This run uses the IHP SG13G2 PDK with a modified .lib file. The gates' delay, capacitance and power values were changed, so the results differ from those of the original IHP SG13G2. The other PDK files (.lef, .gds, wire RC) are unchanged.

$ cat config.mk
export PLATFORM = ihp-sg13g2
export DESIGN_NAME = uart_tx_scheduler
export DESIGN_NICKNAME = d
export VERILOG_FILES = /design/src/rtl/uart_tx_scheduler.sv
export SDC_FILE = /design/constraint.sdc
export NUM_CORES = 1
export LEC_CHECK = 0
export ABC_AREA = 1
export ABC_CLOCK_PERIOD_IN_PS = 2900
export BUFFER_PORTS_ARGS = -buffer_cell sg13g2_buf_2
export CORE_ASPECT_RATIO = 0.9
export CORE_MARGIN = 20
export CORE_UTILIZATION = 55
export DETAILED_ROUTE_END_ITERATION = 12
export LIB_FILES = /design/modified/sg13g2_stdcell_typ_1p20V_25C.lib
export PLACE_DENSITY_LB_ADDON = 0.2
export SYNTH_ARGS = -nofsm -noshare
export SYNTH_HDL_FRONTEND = slang
export SYNTH_SLANG_ARGS = --single-unit
$ cat constraint.sdc
create_clock -name CLKIN -period 2.9 [get_ports CLKIN]
set_input_delay 0.435 -clock CLKIN [delete_from_list [all_inputs] [get_ports CLKIN]]
set_output_delay 0.435 -clock CLKIN [all_outputs]
set_load 0.05 [all_outputs]
$ cat src/rtl/uart_tx_scheduler.sv
// Round-robin scheduler sharing one UART transmitter among N_REQ byte producers.
// Generates the baud tick, drives the transmitter's data/valid and holds each byte for its whole frame.
module uart_tx_scheduler #(
  parameter int N_REQ    = 4,
  parameter int BAUD_DIV = 16
) (
  input  logic               CLKIN,
  input  logic               RESET,
  input  logic [N_REQ-1:0]   req,
  input  logic [8*N_REQ-1:0] req_data,
  output logic [N_REQ-1:0]   grant,
  output logic [N_REQ-1:0]   done,
  output logic               busy,
  output logic               clock_enable,
  output logic [7:0]         tx_data,
  output logic               tx_valid,
  input  logic               tx_ready
);

  localparam int              LW       = $clog2(N_REQ);
  localparam logic [15:0]     DIV_MAX  = 16'(BAUD_DIV - 1);
  localparam logic [LW-1:0]   LAST_RST = LW'(N_REQ - 1);
  localparam logic [LW:0]     N_WIDE   = (LW+1)'(N_REQ);

  typedef enum logic [1:0] {FLUSH, IDLE, REQ, HOLD} state_t;

  state_t           state_q, state_d;
  logic [15:0]      div_cnt_q, div_cnt_d;
  logic             ce_q, ce_d;
  logic [3:0]       flush_cnt_q, flush_cnt_d;
  logic [3:0]       hold_cnt_q, hold_cnt_d;
  logic [LW-1:0]    last_q, last_d;
  logic [N_REQ-1:0] grant_q, grant_d;
  logic [N_REQ-1:0] done_q, done_d;
  logic [7:0]       tx_data_q, tx_data_d;
  logic             tx_valid_q, tx_valid_d;

  logic             win_vld;
  logic [LW-1:0]    win_idx;
  logic [LW:0]      rr_sum;

  always_comb begin
    div_cnt_d = (div_cnt_q == DIV_MAX) ? 16'd0 : div_cnt_q + 16'd1;
    ce_d      = (div_cnt_q == DIV_MAX);
  end

  // First requester at or after last+1, wrapping; last+i never exceeds 2*N_REQ-1.
  always_comb begin
    win_vld = 1'b0;
    win_idx = '0;
    rr_sum  = '0;
    for (int i = 1; i <= N_REQ; i++) begin
      rr_sum = {1'b0, last_q} + (LW+1)'(i);
      if (rr_sum >= N_WIDE) rr_sum = rr_sum - N_WIDE;
      if (!win_vld && req[rr_sum[LW-1:0]]) begin
        win_vld = 1'b1;
        win_idx = rr_sum[LW-1:0];
      end
    end
  end

  always_comb begin
    state_d     = state_q;
    flush_cnt_d = flush_cnt_q;
    hold_cnt_d  = hold_cnt_q;
    last_d      = last_q;
    grant_d     = '0;
    done_d      = '0;
    tx_data_d   = tx_data_q;
    tx_valid_d  = tx_valid_q;
    case (state_q)
      FLUSH: begin
        if (ce_q) begin
          if (flush_cnt_q == 4'd10) begin
            flush_cnt_d = 4'd0;
            state_d     = IDLE;
          end else begin
            flush_cnt_d = flush_cnt_q + 4'd1;
          end
        end
      end
      IDLE: begin
        tx_valid_d = 1'b0;
        if (win_vld) begin
          tx_data_d        = req_data[{win_idx, 3'b000} +: 8];
          grant_d[win_idx] = 1'b1;
          tx_valid_d       = 1'b1;
          last_d           = win_idx;
          state_d          = REQ;
        end
      end
      REQ: begin
        if (tx_ready) begin
          tx_valid_d = 1'b0;
          hold_cnt_d = 4'd10;
          state_d    = HOLD;
        end
      end
      HOLD: begin
        // Start, eight data bits and stop: the next valid lands on the post-stop tick.
        if (ce_q) begin
          hold_cnt_d = hold_cnt_q - 4'd1;
          if (hold_cnt_q == 4'd1) begin
            done_d[last_q] = 1'b1;
            state_d        = IDLE;
          end
        end
      end
      default: state_d = FLUSH;
    endcase
  end

  always_ff @(posedge CLKIN or posedge RESET) begin
    if (RESET) begin
      state_q     <= FLUSH;
      div_cnt_q   <= 16'd0;
      ce_q        <= 1'b0;
      flush_cnt_q <= 4'd0;
      hold_cnt_q  <= 4'd0;
      last_q      <= LAST_RST;
      grant_q     <= '0;
      done_q      <= '0;
      tx_data_q   <= 8'hFF;
      tx_valid_q  <= 1'b0;
    end else begin
      state_q     <= state_d;
      div_cnt_q   <= div_cnt_d;
      ce_q        <= ce_d;
      flush_cnt_q <= flush_cnt_d;
      hold_cnt_q  <= hold_cnt_d;
      last_q      <= last_d;
      grant_q     <= grant_d;
      done_q      <= done_d;
      tx_data_q   <= tx_data_d;
      tx_valid_q  <= tx_valid_d;
    end
  end

  assign grant        = grant_q;
  assign done         = done_q;
  assign busy         = (state_q != IDLE);
  assign clock_enable = ce_q;
  assign tx_data      = tx_data_q;
  assign tx_valid     = tx_valid_q;

endmodule

$ cat ihp-sg13g2_excerpts/config.mk
# Excerpt of ihp-sg13g2/config.mk
# The design's config.mk overrides what is set with ?=.
export DONT_USE_CELLS += \
sg13g2_lgcp_1 \
sg13g2_sighold \
sg13g2_slgcp_1 \
sg13g2_dfrbp_2
export MIN_ROUTING_LAYER    ?= Metal2
export MAX_ROUTING_LAYER    ?= Metal5
$ cat ihp-sg13g2_excerpts/tech.lef
# Excerpt of ihp-sg13g2/lef/sg13g2_tech.lef
LAYER Metal2
  TYPE ROUTING ;
  DIRECTION VERTICAL ;
  PITCH 0.48 ;
  WIDTH 0.20 ;
END Metal2
LAYER Metal3
  TYPE ROUTING ;
  DIRECTION HORIZONTAL ;
  PITCH 0.42 ;
  WIDTH 0.20 ;
END Metal3
LAYER Metal4
  TYPE ROUTING ;
  DIRECTION VERTICAL ;
  PITCH 0.48 ;
  WIDTH 0.20 ;
END Metal4
LAYER Metal5
  TYPE ROUTING ;
  DIRECTION HORIZONTAL ;
  PITCH 0.42 ;
  WIDTH 0.20 ;
END Metal5
# Excerpt of ihp-sg13g2/lef/sg13g2_stdcell.lef
SITE CoreSite
  CLASS CORE ;
  SIZE 0.48 BY 3.78 ;
END CoreSite
$ cat ihp-sg13g2_excerpts/setRC.tcl
# Excerpt of ihp-sg13g2/setRC.tcl
# Resistance in kohm and capacitance in pF, per um of wire. Final timing uses extracted values instead.
set_layer_rc -layer Metal2 -resistance 2.53519E-03 -capacitance 1.69121E-04
set_layer_rc -layer Metal3 -resistance 1.54329E-03 -capacitance 1.82832E-04
set_layer_rc -layer Metal4 -resistance 6.31424E-04 -capacitance 1.66454E-04
set_layer_rc -layer Metal5 -resistance 6.84051E-04 -capacitance 8.57431E-05
set_wire_rc -signal -resistance 2.07259E-03 -capacitance 1.73072E-04
set_wire_rc -clock -resistance 2.48603E-03 -capacitance 1.44812E-04
$ cat ihp-sg13g2_excerpts/modified/cells.lib
/* modified .lib (not the original values) */
/* Excerpt of the modified library that the flow read. Cells: for some kinds of gate, the type with
   the most total area after synthesis (run 1). It also covers part of the worst setup path after
   synthesis (run 1). Some of that path's arcs have their delay table, with only the index points
   near the path's slews and loads. The other tables are samples, cut to their first index points.
   Everything else is left out. */
/* /design/modified/sg13g2_stdcell_typ_1p20V_25C.lib (modified) */
library (sg13g2_stdcell_typ_1p20V_25C) {
  delay_model : table_lookup;
  capacitive_load_unit (1,pf);
  leakage_power_unit : "1pW";
  time_unit : "1ns";
  voltage_unit : "1V";
  nom_voltage : 1.2;
  power_lut_template (POWER_7x7ds1) {
    variable_1 : input_transition_time;
    variable_2 : total_output_net_capacitance;
  }
  lu_table_template (TIMING_DELAY_7x7ds1) {
    variable_1 : input_net_transition;
    variable_2 : total_output_net_capacitance;
  }
  power_lut_template (passive_POWER_7x1ds1) {
    variable_1 : input_transition_time;
  }
  cell (sg13g2_a21o_1) {
    area : 12.7008;
    cell_leakage_power : 193.121;
    pin (X) {
      direction : "output";
      function : "((A1*A2)+B1)";
      timing () {
        related_pin : "A1";
        timing_sense : positive_unate;
        timing_type : combinational;
        cell_rise (TIMING_DELAY_7x7ds1) {
          index_1 ("0.0186, 0.0966, 0.174");
          index_2 ("0.001, 0.0234");
          values ( \
            "0.11873, 0.222646", \
            "0.171465, 0.275565", \
            "0.208838, 0.314589" \
          );
        }
      }
    }
    pin (A1) {
      direction : "input";
      capacitance : 0.00293499;
    }
    pin (A2) {
      direction : "input";
      capacitance : 0.00303193;
    }
    pin (B1) {
      direction : "input";
      capacitance : 0.00284216;
    }
  }
  cell (sg13g2_and4_1) {
    area : 14.5152;
    cell_leakage_power : 94.1836;
    pin (X) {
      direction : "output";
      function : "(A*B*C*D)";
      timing () {
        related_pin : "A";
        timing_sense : positive_unate;
        timing_type : combinational;
        cell_rise (TIMING_DELAY_7x7ds1) {
          index_1 ("0.0186, 0.0966, 0.174");
          index_2 ("0.001, 0.0234, 0.039");
          values ( \
            "0.187742, 0.324472, 0.39966", \
            "0.237369, 0.375231, 0.450285", \
            "0.277901, 0.417277, 0.49283" \
          );
        }
      }
    }
    pin (A) {
      direction : "input";
      capacitance : 0.00244086;
    }
    pin (B) {
      direction : "input";
      capacitance : 0.00257066;
    }
    pin (C) {
      direction : "input";
      capacitance : 0.00256593;
    }
    pin (D) {
      direction : "input";
      capacitance : 0.00257412;
    }
  }
  cell (sg13g2_buf_2) {
    area : 9.072;
    cell_leakage_power : 145.236;
    pin (X) {
      direction : "output";
      function : "A";
      timing () {
        related_pin : "A";
        timing_sense : positive_unate;
        timing_type : combinational;
        cell_fall (TIMING_DELAY_7x7ds1) {
          index_1 ("0.0186, 0.0966, 0.174");
          index_2 ("0.001, 0.0468, 0.078");
          values ( \
            "0.0738677, 0.148307, 0.190824", \
            "0.117768, 0.19378, 0.2364", \
            "0.14663, 0.224947, 0.267752" \
          );
        }
      }
    }
    pin (A) {
      direction : "input";
      capacitance : 0.00267165;
    }
  }
  cell (sg13g2_dfrbpq_1) {
    area : 48.9888;
    cell_leakage_power : 673.881;
    pin (Q) {
      direction : "output";
      function : "IQ";
      timing () {
        related_pin : "CLK";
        timing_sense : non_unate;
        timing_type : rising_edge;
        cell_rise (TIMING_DELAY_7x7ds1) {
          index_1 ("0.0186, 0.0966, 0.174");
          index_2 ("0.001, 0.0234");
          values ( \
            "0.146933, 0.208263", \
            "0.18225, 0.24412", \
            "0.206379, 0.268135" \
          );
        }
      }
    }
    pin (CLK) {
      direction : "input";
      capacitance : 0.00324053;
      internal_power () {
        rise_power (passive_POWER_7x1ds1) {
          index_1 ("0.0186, 0.0966");
          values ( \
            "0.0104945, 0.0101275" \
          );
        }
      }
    }
    pin (D) {
      direction : "input";
      capacitance : 0.00166096;
    }
    pin (RESET_B) {
      direction : "input";
      capacitance : 0.00595139;
    }
    ff (IQ,IQN) {
      clear : "RESET_B'";
      clocked_on : "CLK";
      next_state : "D";
    }
  }
  cell (sg13g2_inv_1) {
    area : 5.4432;
    cell_leakage_power : 58.593;
    pin (Y) {
      direction : "output";
      function : "!(A)";
      timing () {
        related_pin : "A";
        timing_sense : negative_unate;
        timing_type : combinational;
        cell_fall (TIMING_DELAY_7x7ds1) {
          index_1 ("0.0186, 0.0966, 0.174");
          index_2 ("0.001, 0.0234");
          values ( \
            "0.0330071, 0.119766", \
            "0.0658758, 0.195631", \
            "0.0836753, 0.252146" \
          );
        }
      }
    }
    pin (A) {
      direction : "input";
      capacitance : 0.00246601;
    }
  }
  cell (sg13g2_nand2_1) {
    area : 7.2576;
    pin (Y) {
      direction : "output";
      function : "!(A*B)";
      timing () {
        related_pin : "B";
        timing_sense : negative_unate;
        timing_type : combinational;
        cell_fall (TIMING_DELAY_7x7ds1) {
          index_1 ("0.0186, 0.0966, 0.174");
          index_2 ("0.001, 0.0234");
          values ( \
            "0.0336585, 0.123048", \
            "0.0573066, 0.158458", \
            "0.0710124, 0.188505" \
          );
        }
      }
    }
    pin (A) {
      direction : "input";
      capacitance : 0.00285707;
    }
    pin (B) {
      direction : "input";
      capacitance : 0.00294834;
    }
  }
  cell (sg13g2_nand3_1) {
    area : 9.072;
    cell_leakage_power : 88.0566;
    pin (Y) {
      direction : "output";
      function : "!(A*B*C)";
      timing () {
        related_pin : "B";
        timing_sense : negative_unate;
        timing_type : combinational;
        cell_fall (TIMING_DELAY_7x7ds1) {
          index_1 ("0.0186, 0.0966");
          index_2 ("0.001, 0.0234");
          values ( \
            "0.0511822, 0.181097", \
            "0.0761289, 0.214142" \
          );
        }
      }
      internal_power () {
        related_pin : "C";
        rise_power (POWER_7x7ds1) {
          index_1 ("0.0186, 0.0966");
          index_2 ("0.001, 0.0234");
          values ( \
            "0.00193255, 0.00194234", \
            "0.00175809, 0.00185467" \
          );
        }
      }
    }
    pin (A) {
      direction : "input";
      capacitance : 0.00285097;
    }
    pin (B) {
      direction : "input";
      capacitance : 0.0029794;
    }
    pin (C) {
      direction : "input";
      capacitance : 0.00294938;
    }
  }
  cell (sg13g2_nor2_1) {
    area : 7.2576;
    cell_leakage_power : 101.167;
    pin (Y) {
      direction : "output";
      function : "!(A+B)";
      timing () {
        related_pin : "A";
        timing_sense : negative_unate;
        timing_type : combinational;
        cell_rise (TIMING_DELAY_7x7ds1) {
          index_1 ("0.0186, 0.0966, 0.174");
          index_2 ("0.001, 0.0234, 0.039");
          values ( \
            "0.0553712, 0.22825, 0.346759", \
            "0.086606, 0.269333, 0.38824", \
            "0.103578, 0.305179, 0.425602" \
          );
        }
      }
    }
    pin (A) {
      direction : "input";
      capacitance : 0.00252376;
    }
    pin (B) {
      direction : "input";
      capacitance : 0.00242282;
    }
  }
  cell (sg13g2_o21ai_1) {
    area : 9.072;
    cell_leakage_power : 86.1152;
    pin (Y) {
      direction : "output";
      function : "!((A1+A2)*B1)";
      timing () {
        related_pin : "A2";
        timing_sense : negative_unate;
        timing_type : combinational;
        cell_rise (TIMING_DELAY_7x7ds1) {
          index_1 ("0.0186, 0.0966");
          index_2 ("0.001, 0.0234");
          values ( \
            "0.0567293, 0.209873", \
            "0.0852605, 0.244432" \
          );
        }
      }
      internal_power () {
        related_pin : "B1";
        rise_power (POWER_7x7ds1) {
          index_1 ("0.0186, 0.0966, 0.174");
          index_2 ("0.001, 0.0234");
          values ( \
            "0.00124282, 0.0016197", \
            "0.00113027, 0.00144649", \
            "0.00123908, 0.00134034" \
          );
        }
      }
    }
    pin (A1) {
      direction : "input";
      capacitance : 0.0028321;
    }
    pin (A2) {
      direction : "input";
      capacitance : 0.0028061;
    }
    pin (B1) {
      direction : "input";
      capacitance : 0.00269609;
    }
  }
  cell (sg13g2_or3_1) {
    area : 12.7008;
    cell_leakage_power : 76.8115;
    pin (X) {
      direction : "output";
      function : "(A+B+C)";
      timing () {
        related_pin : "A";
        timing_sense : positive_unate;
        timing_type : combinational;
        cell_rise (TIMING_DELAY_7x7ds1) {
          index_1 ("0.0186, 0.0966");
          index_2 ("0.001, 0.0234");
          values ( \
            "0.0658475, 0.134841", \
            "0.107551, 0.176947" \
          );
        }
      }
    }
    pin (A) {
      direction : "input";
      capacitance : 0.00272394;
    }
    pin (B) {
      direction : "input";
      capacitance : 0.00265401;
    }
    pin (C) {
      direction : "input";
      capacitance : 0.00252323;
    }
  }
  cell (sg13g2_xnor2_1) {
    area : 14.5152;
    cell_leakage_power : 151.918;
    pin (Y) {
      direction : "output";
      function : "!(A^B)";
      timing () {
        related_pin : "A";
        timing_sense : non_unate;
        timing_type : combinational;
        cell_rise (TIMING_DELAY_7x7ds1) {
          index_1 ("0.0186, 0.0966");
          index_2 ("0.001, 0.0234");
          values ( \
            "0.0571159, 0.195736", \
            "0.0860347, 0.229512" \
          );
        }
      }
    }
    pin (A) {
      direction : "input";
      capacitance : 0.00612775;
    }
    pin (B) {
      direction : "input";
      capacitance : 0.00554626;
    }
  }
}
Results with the modified .lib:
## Use of the excerpt's cells after synthesis (run 1)

Instances and area:

| cell type | count | total area (um2) |
|---|---|---|
| dfrbpq_1 | 46 | 2253.5 |
| nand3_1 | 45 | 408.2 |
| nand2_1 | 53 | 384.7 |
| o21ai_1 | 31 | 281.2 |
| inv_1 | 42 | 228.6 |
| xnor2_1 | 14 | 203.2 |
| nor2_1 | 13 | 94.3 |
| buf_2 | 4 | 36.3 |
| and4_1 | 1 | 14.5 |
| a21o_1 | 1 | 12.7 |
| or3_1 | 1 | 12.7 |
| types not in the excerpt (15) | 42 | 449.9 |
| all cells | 293 | 4379.9 |

## Cell delays on the worst setup path before layout (run 1)

No wires, ideal clock.

| launch | value |
|---|---|
| path type | in2reg |
| arrival at the input port | 0.4350 ns |

Arcs:

| cell type | timing arc | transitions | input slew (ns) | fanout | output load (pF) | arc delay (ns) | arrival at the output (ns) |
|---|---|---|---|---|---|---|---|
| inv_1 | A->Y | rise->fall | 0.0000 | 2 | 0.0053 | 0.0398 | 0.4748 |
| o21ai_1 | A2->Y | fall->rise | 0.0321 | 3 | 0.0076 | 0.1074 | 0.5823 |
| nand2_1 | A->Y | rise->fall | 0.1104 | 3 | 0.0085 | 0.0907 | 0.6730 |
| nand2_1 | B->Y | fall->rise | 0.0715 | 1 | 0.0025 | 0.0471 | 0.7201 |
| inv_1 | A->Y | rise->fall | 0.0332 | 3 | 0.0083 | 0.0699 | 0.7900 |
| nand2_1 | A->Y | fall->rise | 0.0565 | 2 | 0.0062 | 0.0481 | 0.8381 |
| nand2_1 | B->Y | rise->fall | 0.0437 | 1 | 0.0028 | 0.0488 | 0.8869 |
| nand2_1 | A->Y | fall->rise | 0.0318 | 1 | 0.0056 | 0.0386 | 0.9255 |
| nand2_2 | A->Y | rise->fall | 0.0444 | 8 | 0.0219 | 0.0803 | 1.0059 |
| buf_2 | A->X | fall->fall | 0.0758 | 10 | 0.0272 | 0.1494 | 1.1552 |
| nand3_1 | A->Y | fall->rise | 0.0664 | 1 | 0.0031 | 0.0453 | 1.2005 |
| nand3_1 | B->Y | rise->fall | 0.0448 | 1 | 0.0026 | 0.0693 | 1.2698 |
| o21ai_1 | A2->Y | fall->rise | 0.0482 | 1 | 0.0016 | 0.0721 | 1.3419 |

| end of the path | value |
|---|---|
| arrival time | 1.3419 ns |
| data required time | 2.7802 ns |
| setup slack | 1.4383 ns |

Results with the modified .lib:
==> summary.txt, run 1 <==
Logic synthesis
  – Top cell type by total area after synthesis: dfrbpq_1
  – Per-instance average area after synthesis: 14.95 um^2
  – Dominant combinational cell family by area after synthesis: simple AND/OR/NAND/NOR gates
  – Post-synthesis compound-gate area fraction: 6.959%
  – Area share of and/or/nand/nor cells after synthesis: 29.08%
  – Synthesis warning total: 1
  – Cell types occupying the most area after synthesis: dfrbpq_1 51%, nand3_1 9.3%, nand2_1 8.8%
  – Post-synthesis cell type count: 26
  – Count leader, synth: nand2_1
  – Share of the yosys chip area belonging to registers: 51.45%
  – Register bit count reported by yosys: 46
  – Mapped Area: 4380 um^2
  – Post-Syn Instances: 293
  – Most used DFF post-synth: dfrbpq_1
  – Xor and xnor fraction of the mapped netlist area: 5.634%
  – Top cells by count, synth: 53 x nand2_1, 46 x dfrbpq_1, 45 x nand3_1
  – Nets in the synthesized netlist: 332
  – Proportion of synthesized area in mux cells: 0%
  – Synth top area share: 51.45%

Place
  – HPWL after detailed placement: 6599 um
  – Global placer's final weighted congestion: 0.6099
  – Number of buffers added on ports: 57

Worst setup path
  – Delay-heaviest family, CP: simple AND/OR/NAND/NOR gates
  – R2R depth: 13
  – Worst setup path category: reg2reg
  – WP buf/inv: 4
  – CP Data Required Time: 3.09 ns
  – Nature of the critical path startpoint: flop
  – Reg-to-reg setup timing slack: 0.92 ns
  – Critical path's slowest cell: dfrbpq_1
  – Longest individual stage delay on the worst path: 0.26 ns
  – Data arrival time of the critical path: 2.17 ns
  – Cell breakdown of the critical path: buf_1 -> inv_2 -> nand2_1 -> o21ai_1 -> nor2_1 -> nand4_1 -> nand2_1 -> inv_1 -> nand2b_1 -> buf_1 -> nand2_1 -> o21ai_1 -> o21ai_1
  – Critical Path Sink Type: flop
  – Reg2reg start: last_q[0]
  – Top fanout value on the critical path: 8
  – Endpoint of the most critical register-to-register path: tx_data[7]

CTS
  – Post-CTS repair timing setup buffer count: 0
  – Clock H-tree levels: 3
  – Resized cells post-CTS: 0
  – Clock slew at the register clock pins of the worst setup and hold paths: 0.06 ns
  – Post-CTS Hold Buffers: 0
  – CTS sink cnt: 46
  – Largest buffer count on any clock path: 2
  – TritonCTS clock tree: built
  – Clock Tree Root: buf_4
  – Clock latency on the worst-skew pair: 0.29 ns
  – Number of buffers created by CTS: 9

Drt
  – Number of DRC violations after detailed routing: 0
  – Vias after detailed routing: 2,122
  – Post-route antenna net violation count: 0
  – First-iteration detailed-routing DRC count: 70
  – DRT Wirelength: 8111 um
  – Wire length per cell: 21.80 um
  – Number of vias per cell: 5.704
  – Count of TritonRoute iterations in the first routing pass: 4

Layout
  – Area used by multi-input combinational logic: 1825 um^2
  – Proportion of layout cells with a drive suffix above 1: 20.97%
  – Ant diodes: 0
  – Synthesis-to-layout area growth: 16.94%
  – Filler Cells Inserted: 362
  – Area of all sequential standard cells: 2253 um^2
  – Core utilization of the finished layout: 68.94%
  – Final layout net count: 411

Floorplanning
  – Die span in x: 134.1 um
  – Core outline area: 7430 um^2
  – Number of I/O pins: 58
  – Height of the chip: 124.7 um
  – Number of tapcells: 0
  – Die Footprint: 16,710 um^2
  – Initial core utilization: 58.95%
  – Std-Cell Rows: 21

Status
  – Outcome: finished, final reports clean

Power
  – Peak supply drop: 6.134 mV
  – Areal power density over the cells: 440.8 nW/um^2
  – Pleak: 0.1472 uW

Global route
  – Overflow left after global routing: 0
  – Antenna violations before repair: 0
  – All-Layer GR Usage: 6.985%
  – Largest net degree at the start of global routing: 9
  – Wire length of the first global-routing pass: 12,990 um
  – Number of global-route vias before repair: 2,148

Hold path
  – Worst Hold End: tx_data[3]
  – Hold Path Cell Cnt: 2
  – Worst min-delay path class: reg2reg
  – Startpoint of the lowest-slack hold path: tx_data[3]

STA
  – Clock period minus worst slack: 1.980 ns
  – Setup violations, final: 0
  – Fin Setup TNS: 0 ns
  – RSZ-0062 raised after global routing: no
  – Final worst-path cycle share: 68.27%
  – Transition time of the tightest slew-check pin: 0.2998 ns
  – Max transition margin: 88.04%
  – Hold violation total from the final report: 0
  – Pins over their fanout limit: 0
  – Maximum clock skew at final layout: 0.008394 ns
  – Max Fclk: 505.1 MHz
  – Number of max-slew violations in the final report: 0

Flow run
  – Max-cap violation count: 0
worst reg2reg max path, stage delays in order, from the launching register on:
cell and delay [ns]:
dfrbpq_1 0.26, buf_1 0.22, inv_2 0.15, nand2_1 0.05
o21ai_1 0.06, nor2_1 0.16, nand4_1 0.15, nand2_1 0.08
inv_1 0.07, nand2b_1 0.13, buf_1 0.22, nand2_1 0.15
o21ai_1 0.11, o21ai_1 0.07
area by class of cell:
cell class / count / share of cell area [%]
inverter: 44 / 4.747
sequential: 46 / 44.00
multi-input combinational: 197 / 35.64
timing repair buffer: 74 / 12.50
clock buffer: 11 / 3.117
logic make-up (layout without fill, tap and decap cells):
logic type	Yosys count	count (layout)
AND/OR/NAND/NOR	147	147
buffers and inverters	50	129
flip-flops	46	46
AO/OA/AOI/OAI	33	33
XOR/XNOR	17	17
where the power goes:
group	switching (uW)	total (uW)	internal [uW]
clock network	147	256	109
logic	666	918	252
registers	70.6	1080	1010
routing by layer:
| layer | vias to the layer above | GRT usage, % | wire (um) |
|---|---|---|---|
| Metal1 | 1155 | - | - |
| Metal2 | 935 | 15.82 | 3851 |
| Metal3 | 32 | 12.45 | 4080 |
| Metal4 | 0 | 0 | 180 |
| Metal5 | - | 0 | 0 |
sequential cells by signal, indices dropped and copies added, names as in the netlist:
name,flops
state_q,2
flush_cnt_q,4
div_cnt_q,16
done,4
clock_enable,1
last_q,2
tx_valid,1
grant,4
hold_cnt_q,4
tx_data,8
how the worst max path moves through the flow:
stage               from            to  slack, ns  depth (start not counted)
2_1_floorplan      RESET  clock_enable       0.74                          1
3_3_place_gp      req[0]    tx_data[1]       1.02                         12
3_5_place_dp   last_q[0]    tx_data[7]       0.93                         13
4_1_cts        last_q[0]    tx_data[7]       0.92                         13
5_1_grt        last_q[0]    tx_data[5]       0.65                         13
6_report       last_q[0]    tx_data[7]       0.92                         13
metrics by stage:
| stage | std cells | power (uW) | hold WS (ns) | area (um^2) | setup WS, ns |
|---|---|---|---|---|---|
| 6_report | 372 | 2258 | 0.2807 | 5122 | 0.9201 |
| 5_1_grt | 372 | 2413 | 0.2953 | 5122 | 0.6473 |
| 4_1_cts | 372 | 2259 | 0.2796 | 5122 | 0.9234 |
| 3_5_place_dp | 361 | 2009 | 0.2632 | 4962 | 0.9272 |
| 3_3_place_gp | 361 | 1980 | 0.2609 | 4962 | 1.023 |
| 2_1_floorplan | 293 | 1771 | 0.2500 | 4380 | 0.7352 |
placed cells by master (no fill, tap or decap), types with 6 or more instances in the layout:
cell type / n
buf_1: 17
nand2_1: 53
nor2_1: 13
xnor2_1: 14
nand3_1: 45
buf_4: 11
buf_2: 57
o21ai_1: 31
nand4_1: 7
dfrbpq_1: 46
inv_1: 42
nor4_1: 6
Note: power is estimated with default switching activity, not from simulation.
==> inputs of run 2 (changes only) <==
- ABC_CLOCK_PERIOD_IN_PS: 2900 -> 1900
- clock period: 2.9 -> 1.9 ns (I/O delays scaled with it)
Results with the modified .lib:
==> summary.txt, run 2 (synthesis results as in run 1) <==
Status
  – Outcome: finished, final reports clean

Worst setup path
  – CP Data Required Time: 2.08 ns (-1.01 ns)
  – Data arrival time of the critical path: 1.88 ns (-0.29 ns)
  – Most frequent cell on the critical path: nand2_1
  – Cell breakdown of the critical path: buf_4 -> xnor2_1 -> nand2_1 -> nand2_1 -> inv_1 -> nand2_1 -> nand2_1 -> nand2_1 -> nand2_2 -> buf_2 -> nor2_1 -> nand2_1 -> nand2_1 -> o21ai_1
  – Longest individual stage delay on the worst path: 0.25 ns (about the same)
  – Nature of the critical path startpoint: flop
  – Critical Path Sink Type: flop
  – Critical path's slowest cell: dfrbpq_1
  – Delay-heaviest family, CP: simple AND/OR/NAND/NOR gates
  – Worst setup path category: reg2reg
  – Top fanout value on the critical path: 8 (unchanged)
  – WP buf/inv: 3 (-1)

STA
  – Final worst-path cycle share: 89.31% (+21 points)
  – Pins over their fanout limit: 0 (unchanged)
  – Max transition margin: 85.05% (-3.0 points)
  – Clock period minus worst slack: 1.697 ns (-0.2831 ns)
  – Setup violations, final: 0 (unchanged)
  – Hold violation total from the final report: 0 (unchanged)
  – Fin Setup TNS: 0 ns (unchanged)
  – RSZ-0062 raised after global routing: no
  – Max Fclk: 589.3 MHz (+17%)
  – Maximum clock skew at final layout: 0.005162 ns (-0.003232 ns)
  – Transition time of the tightest slew-check pin: 0.3749 ns (+0.07507 ns)
  – Number of max-slew violations in the final report: 0 (unchanged)

CTS
  – Post-CTS repair timing setup buffer count: 0 (unchanged)
  – Clock H-tree levels: 3 (unchanged)
  – TritonCTS clock tree: built
  – Clock latency on the worst-skew pair: 0.28 ns (about the same)
  – Number of buffers created by CTS: 9 (unchanged)
  – CTS sink cnt: 46 (unchanged)
  – Clock Tree Root: buf_4
  – Clock slew at the register clock pins of the worst setup and hold paths: 0.06 ns (about the same)
  – Largest buffer count on any clock path: 2 (unchanged)

Layout
  – Proportion of layout cells with a drive suffix above 1: 22.79% (+1.8 points)
  – Ant diodes: 0 (unchanged)
  – Commonest non-fill, non-tap cells in the layout: 62 x buf_2, 53 x nand2_1, 46 x dfrbpq_1, 45 x nand3_1, 41 x inv_1
  – Flip-flop count of the largest register, all copies and words added: 16 (unchanged)
  – Register with the highest flop count: div_cnt_q
  – Most common library cell in the layout ignoring fill and taps: buf_2
  – Core utilization of the finished layout: 69.28% (+0.34 points)
  – Synthesis-to-layout area growth: 17.52%
  – Final layout net count: 412 (+0.24%)

Global route
  – Number of global-route vias before repair: 2,230 (+3.8%)
  – Antenna violations before repair: 0 (unchanged)
  – Wire length of the first global-routing pass: 13,030 um (+0.34%)
  – Largest net degree at the start of global routing: 9 (unchanged)
  – Overflow left after global routing: 0 (unchanged)
  – All-Layer GR Usage: 6.808% (-0.18 points)

Place
  – Global placer's final weighted congestion: 0.6005 (-1.5%)
  – HPWL after detailed placement: 6604 um (about the same)
  – Number of buffers added on ports: 57 (unchanged)

Flow run
  – Max-cap violation count: 0 (unchanged)

Drt
  – Vias after detailed routing: 2,118 (-0.19%)
  – Count of TritonRoute iterations in the first routing pass: 4 (unchanged)
  – Number of DRC violations after detailed routing: 0 (unchanged)
  – DRT Wirelength: 8107 um (about the same)
  – First-iteration detailed-routing DRC count: 81 (+16%)
  – Post-route antenna net violation count: 0 (unchanged)
  – Number of vias per cell: 5.678 (-0.46%)
  – Wire length per cell: 21.73 um (-0.32%)

Floorplanning
  – Height of the chip: 124.7 um (unchanged)
  – Initial core utilization: 58.95% (unchanged)
  – Std-Cell Rows: 21 (unchanged)
  – Number of I/O pins: 58 (unchanged)
  – Number of tapcells: 0 (unchanged)
  – Die span in x: 134.1 um (unchanged)
  – Core outline area: 7430 um^2 (unchanged)
  – Die Footprint: 16,710 um^2 (unchanged)

Power
  – Areal power density over the cells: 674.2 nW/um^2 (+53%)
  – Total power: 3471 uW (+54%)
  – Pleak: 0.1437 uW (-2.4%)
  – Peak supply drop: 11.07 mV (+80%)

Hold path
  – Worst min-delay path class: in2reg
[run 2: worst paths after layout]
kind	startpoint	endpoint	slack, ns	depth (start not counted)
max reg2reg	last_q[0]	tx_data[4]	0.20	14
min in group asynchronous	RESET	flush_cnt_q[1]	0.34	2
min reg2reg	tx_data[2]	tx_data[2]	0.28	2
max in group asynchronous	RESET	done[1]	1.07	4
max	last_q[0]	tx_data[4]	0.20	14
min	tx_ready	hold_cnt_q[2]	0.20	2
[run 2: metrics by stage]
stage | worst slack (ns) | instances | hold WS [ns] | area, um^2
after global placement | 0.2798 | 362 | 0.2603 | 4979
after floorplan | 0.4810 | 293 | 0.2500 | 4382
final | 0.2032 | 373 | 0.1969 | 5147
after global routing | 0.01311 | 373 | 0.1936 | 5147
after detailed placement | 0.2015 | 362 | 0.2627 | 4979
after CTS | 0.1890 | 373 | 0.1923 | 5138
[run 2: timing repair]
| action | in CTS | in global routing |
|---|---|---|
| hold buffers | 0 | 0 |
| gates resized for setup | 0 | 3 |
| endpoints found under the hold margin | 0 | 0 |
| endpoints found under the setup margin | 0 | 3 |
[run 2: routing by layer]
metal   wire length [um]  track usage, %
Metal2              3960           15.66
Metal3              4050           11.95
Metal4                96               0
Metal5                 0               0
[run 2: final cells by class]
type                    count  area [um^2]
clock buffers              11        159.7
fillers                   381         2283
flip-flops and latches     46         2253
multi-input cells         197         1825
repair buffers             75        664.1
inverters                  44        244.9
[run 2: report_power, final]
part           internal (uW)  switching, uW  total (uW)
registers               1550            104        1650
logic                    410           1030        1440
clock network            167            214         382
total                   2120           1350        3470
==> inputs of run 3 (changes only) <==
- ABC_CLOCK_PERIOD_IN_PS: 1900 -> 1850
- CAP_MARGIN: default -> 20
- CTS_CLUSTER_DIAMETER: default -> 30
- clock period: 1.9 -> 1.85 ns (I/O delays scaled with it)
Results with the modified .lib:
==> summary.txt, run 3 (synthesis results as in run 1) <==
CTS
  – Clock Tree Root: buf_4
  – Largest buffer count on any clock path: 2 (unchanged)
  – TritonCTS clock tree: built
  – CTS sink cnt: 46 (unchanged)
  – Clock H-tree levels: 3 (unchanged)
  – Clock latency on the worst-skew pair: 0.28 ns (about the same)
  – Post-CTS Hold Buffers: 0 (unchanged)
  – Number of buffers created by CTS: 9 (unchanged)
  – Clock slew at the register clock pins of the worst setup and hold paths: 0.06 ns (about the same)

Worst setup path
  – Worst setup path category: reg2reg
  – Nature of the critical path startpoint: flop
  – Reg-to-reg setup timing slack: 0.16 ns (-0.04 ns)
  – Critical Path Sink Type: flop
  – Top fanout value on the critical path: 4 (-4)
  – Data arrival time of the critical path: 1.86 ns (-0.02 ns)
  – CP Data Required Time: 2.02 ns (-0.06 ns)

Floorplanning
  – Initial core utilization: 58.95% (unchanged)
  – Height of the chip: 124.7 um (unchanged)
  – Number of tapcells: 0 (unchanged)
  – Die Footprint: 16,710 um^2 (unchanged)
  – Std-Cell Rows: 21 (unchanged)
  – Core outline area: 7430 um^2 (unchanged)
  – Number of I/O pins: 58 (unchanged)
  – Die span in x: 134.1 um (unchanged)

STA
  – RSZ-0062 raised after global routing: no
  – Clock period minus worst slack: 1.686 ns (-0.01053 ns)
  – Fin Setup TNS: 0 ns (unchanged)
  – Final worst-path cycle share: 91.15% (+1.8 points)
  – Hold violation total from the final report: 0 (unchanged)
  – Max Fclk: 593.0 MHz (+0.62%)
  – Maximum clock skew at final layout: 0.004738 ns (-0.0004240 ns)
  – Worst-case setup margin in the final layout: 0.1637 ns (-0.03947 ns)
  – Pins over their fanout limit: 0 (unchanged)
  – Setup violations, final: 0 (unchanged)
  – Number of max-slew violations in the final report: 0 (unchanged)
  – Max transition margin: 86.54% (+1.5 points)
  – Transition time of the tightest slew-check pin: 0.3375 ns (-0.03741 ns)

Power
  – Pleak: 0.1433 uW (-0.29%)
  – Areal power density over the cells: 691.8 nW/um^2 (+2.6%)
  – Peak supply drop: 15.24 mV (+38%)
  – Total power: 3587 uW (+3.4%)

Drt
  – Wire length per cell: 22.10 um (+1.7%)
  – Vias after detailed routing: 2,184 (+3.1%)
  – Number of vias per cell: 5.809 (+2.3%)
  – DRT Wirelength: 8310 um (+2.5%)
  – Count of TritonRoute iterations in the first routing pass: 4 (unchanged)
  – Number of DRC violations after detailed routing: 0 (unchanged)
  – First-iteration detailed-routing DRC count: 82 (+1.2%)
  – Post-route antenna net violation count: 0 (unchanged)

Layout
  – Flip-flop count of the largest register, all copies and words added: 16 (unchanged)
  – Proportion of layout cells with a drive suffix above 1: 22.34% (-0.45 points)
  – Core utilization of the finished layout: 69.79% (+0.51 points)
  – Register with the highest flop count: div_cnt_q
  – Most common library cell in the layout ignoring fill and taps: buf_2
  – Synthesis-to-layout area growth: 18.39%
  – Final layout net count: 415 (+0.73%)
  – Ant diodes: 0 (unchanged)
  – Commonest non-fill, non-tap cells in the layout: 59 x buf_2, 53 x nand2_1, 45 x nand3_1, 45 x dfrbpq_1, 41 x inv_1

Global route
  – Antenna violations before repair: 0 (unchanged)
  – Wire length of the first global-routing pass: 12,980 um (-0.39%)
  – Number of global-route vias before repair: 2,192 (-1.7%)
  – Largest net degree at the start of global routing: 9 (unchanged)
  – Overflow left after global routing: 0 (unchanged)
  – All-Layer GR Usage: 6.930% (+0.12 points)

Hold path
  – Worst min-delay path class: in2reg

Place
  – Global placer's final weighted congestion: 0.6080 (+1.2%)
  – Pre-CTS worst setup slack: 0.1966 ns (-0.004872 ns)
  – HPWL after detailed placement: 6651 um (+0.71%)
  – Number of buffers added on ports: 57 (unchanged)

Status
  – Outcome: finished, final reports clean

Flow run
  – Max-cap violation count: 0 (unchanged)
run 3: power by group:
part | total [uW] | internal, uW | switching, uW
logic | 1490 | 425 | 1060
clock network | 399 | 172 | 228
registers | 1700 | 1590 | 110
run 3: critical path, cell delays in order, from the launching register on:
cell,delay (ns)
dfrbpq_1,0.22
nand3_1,0.15
nor2b_2,0.15
nand4_1,0.24
nor3_2,0.27
nand4_1,0.21
nor2b_2,0.16
nand2_2,0.07
xnor2_1,0.10
run 3: final cells by class:
cell class / instances / area (um^2)
clock buffer: 11 / 159.7
fill: 372 / 2244
inverter: 44 / 248.6
multi-input combinational: 197 / 1825
sequential: 46 / 2255
timing repair buffer: 78 / 696.7
run 3: path summary, 6_finish.rpt:
kind | from | to | depth (start not counted)
max | div_cnt_q[0] | div_cnt_q[14] | 8
min | req_data[2] | tx_data[2] | 4
max reg2reg | div_cnt_q[0] | div_cnt_q[14] | 8
min reg2reg | tx_data[3] | tx_data[3] | 2
max in group asynchronous | RESET | tx_data[0] | 4
min in group asynchronous | RESET | flush_cnt_q[3] | 2
run 3: routing by layer:
metal / track usage [%] / routed length (um)
Metal3: 11.89 / 4001
Metal2: 16.30 / 4093
Metal4: 0 / 180
Metal5: 0 / 34
run 3: per-stage QoR:
step,hold slack [ns],instances,cell area (um^2)
after floorplan,0.2500,293,4382
after CTS,0.1987,375,5166
after global routing,0.1907,376,5186
after global placement,0.2608,364,5006
after detailed placement,0.2623,364,5006
final,0.2169,376,5186
run 3: what timing repair did:
item / 4_1_cts / 5_1_grt
gates resized for setup: 0 / 4
setup buffers: 0 / 1
hold endpoints to repair: 0 / 0
setup endpoints to repair: 0 / 6
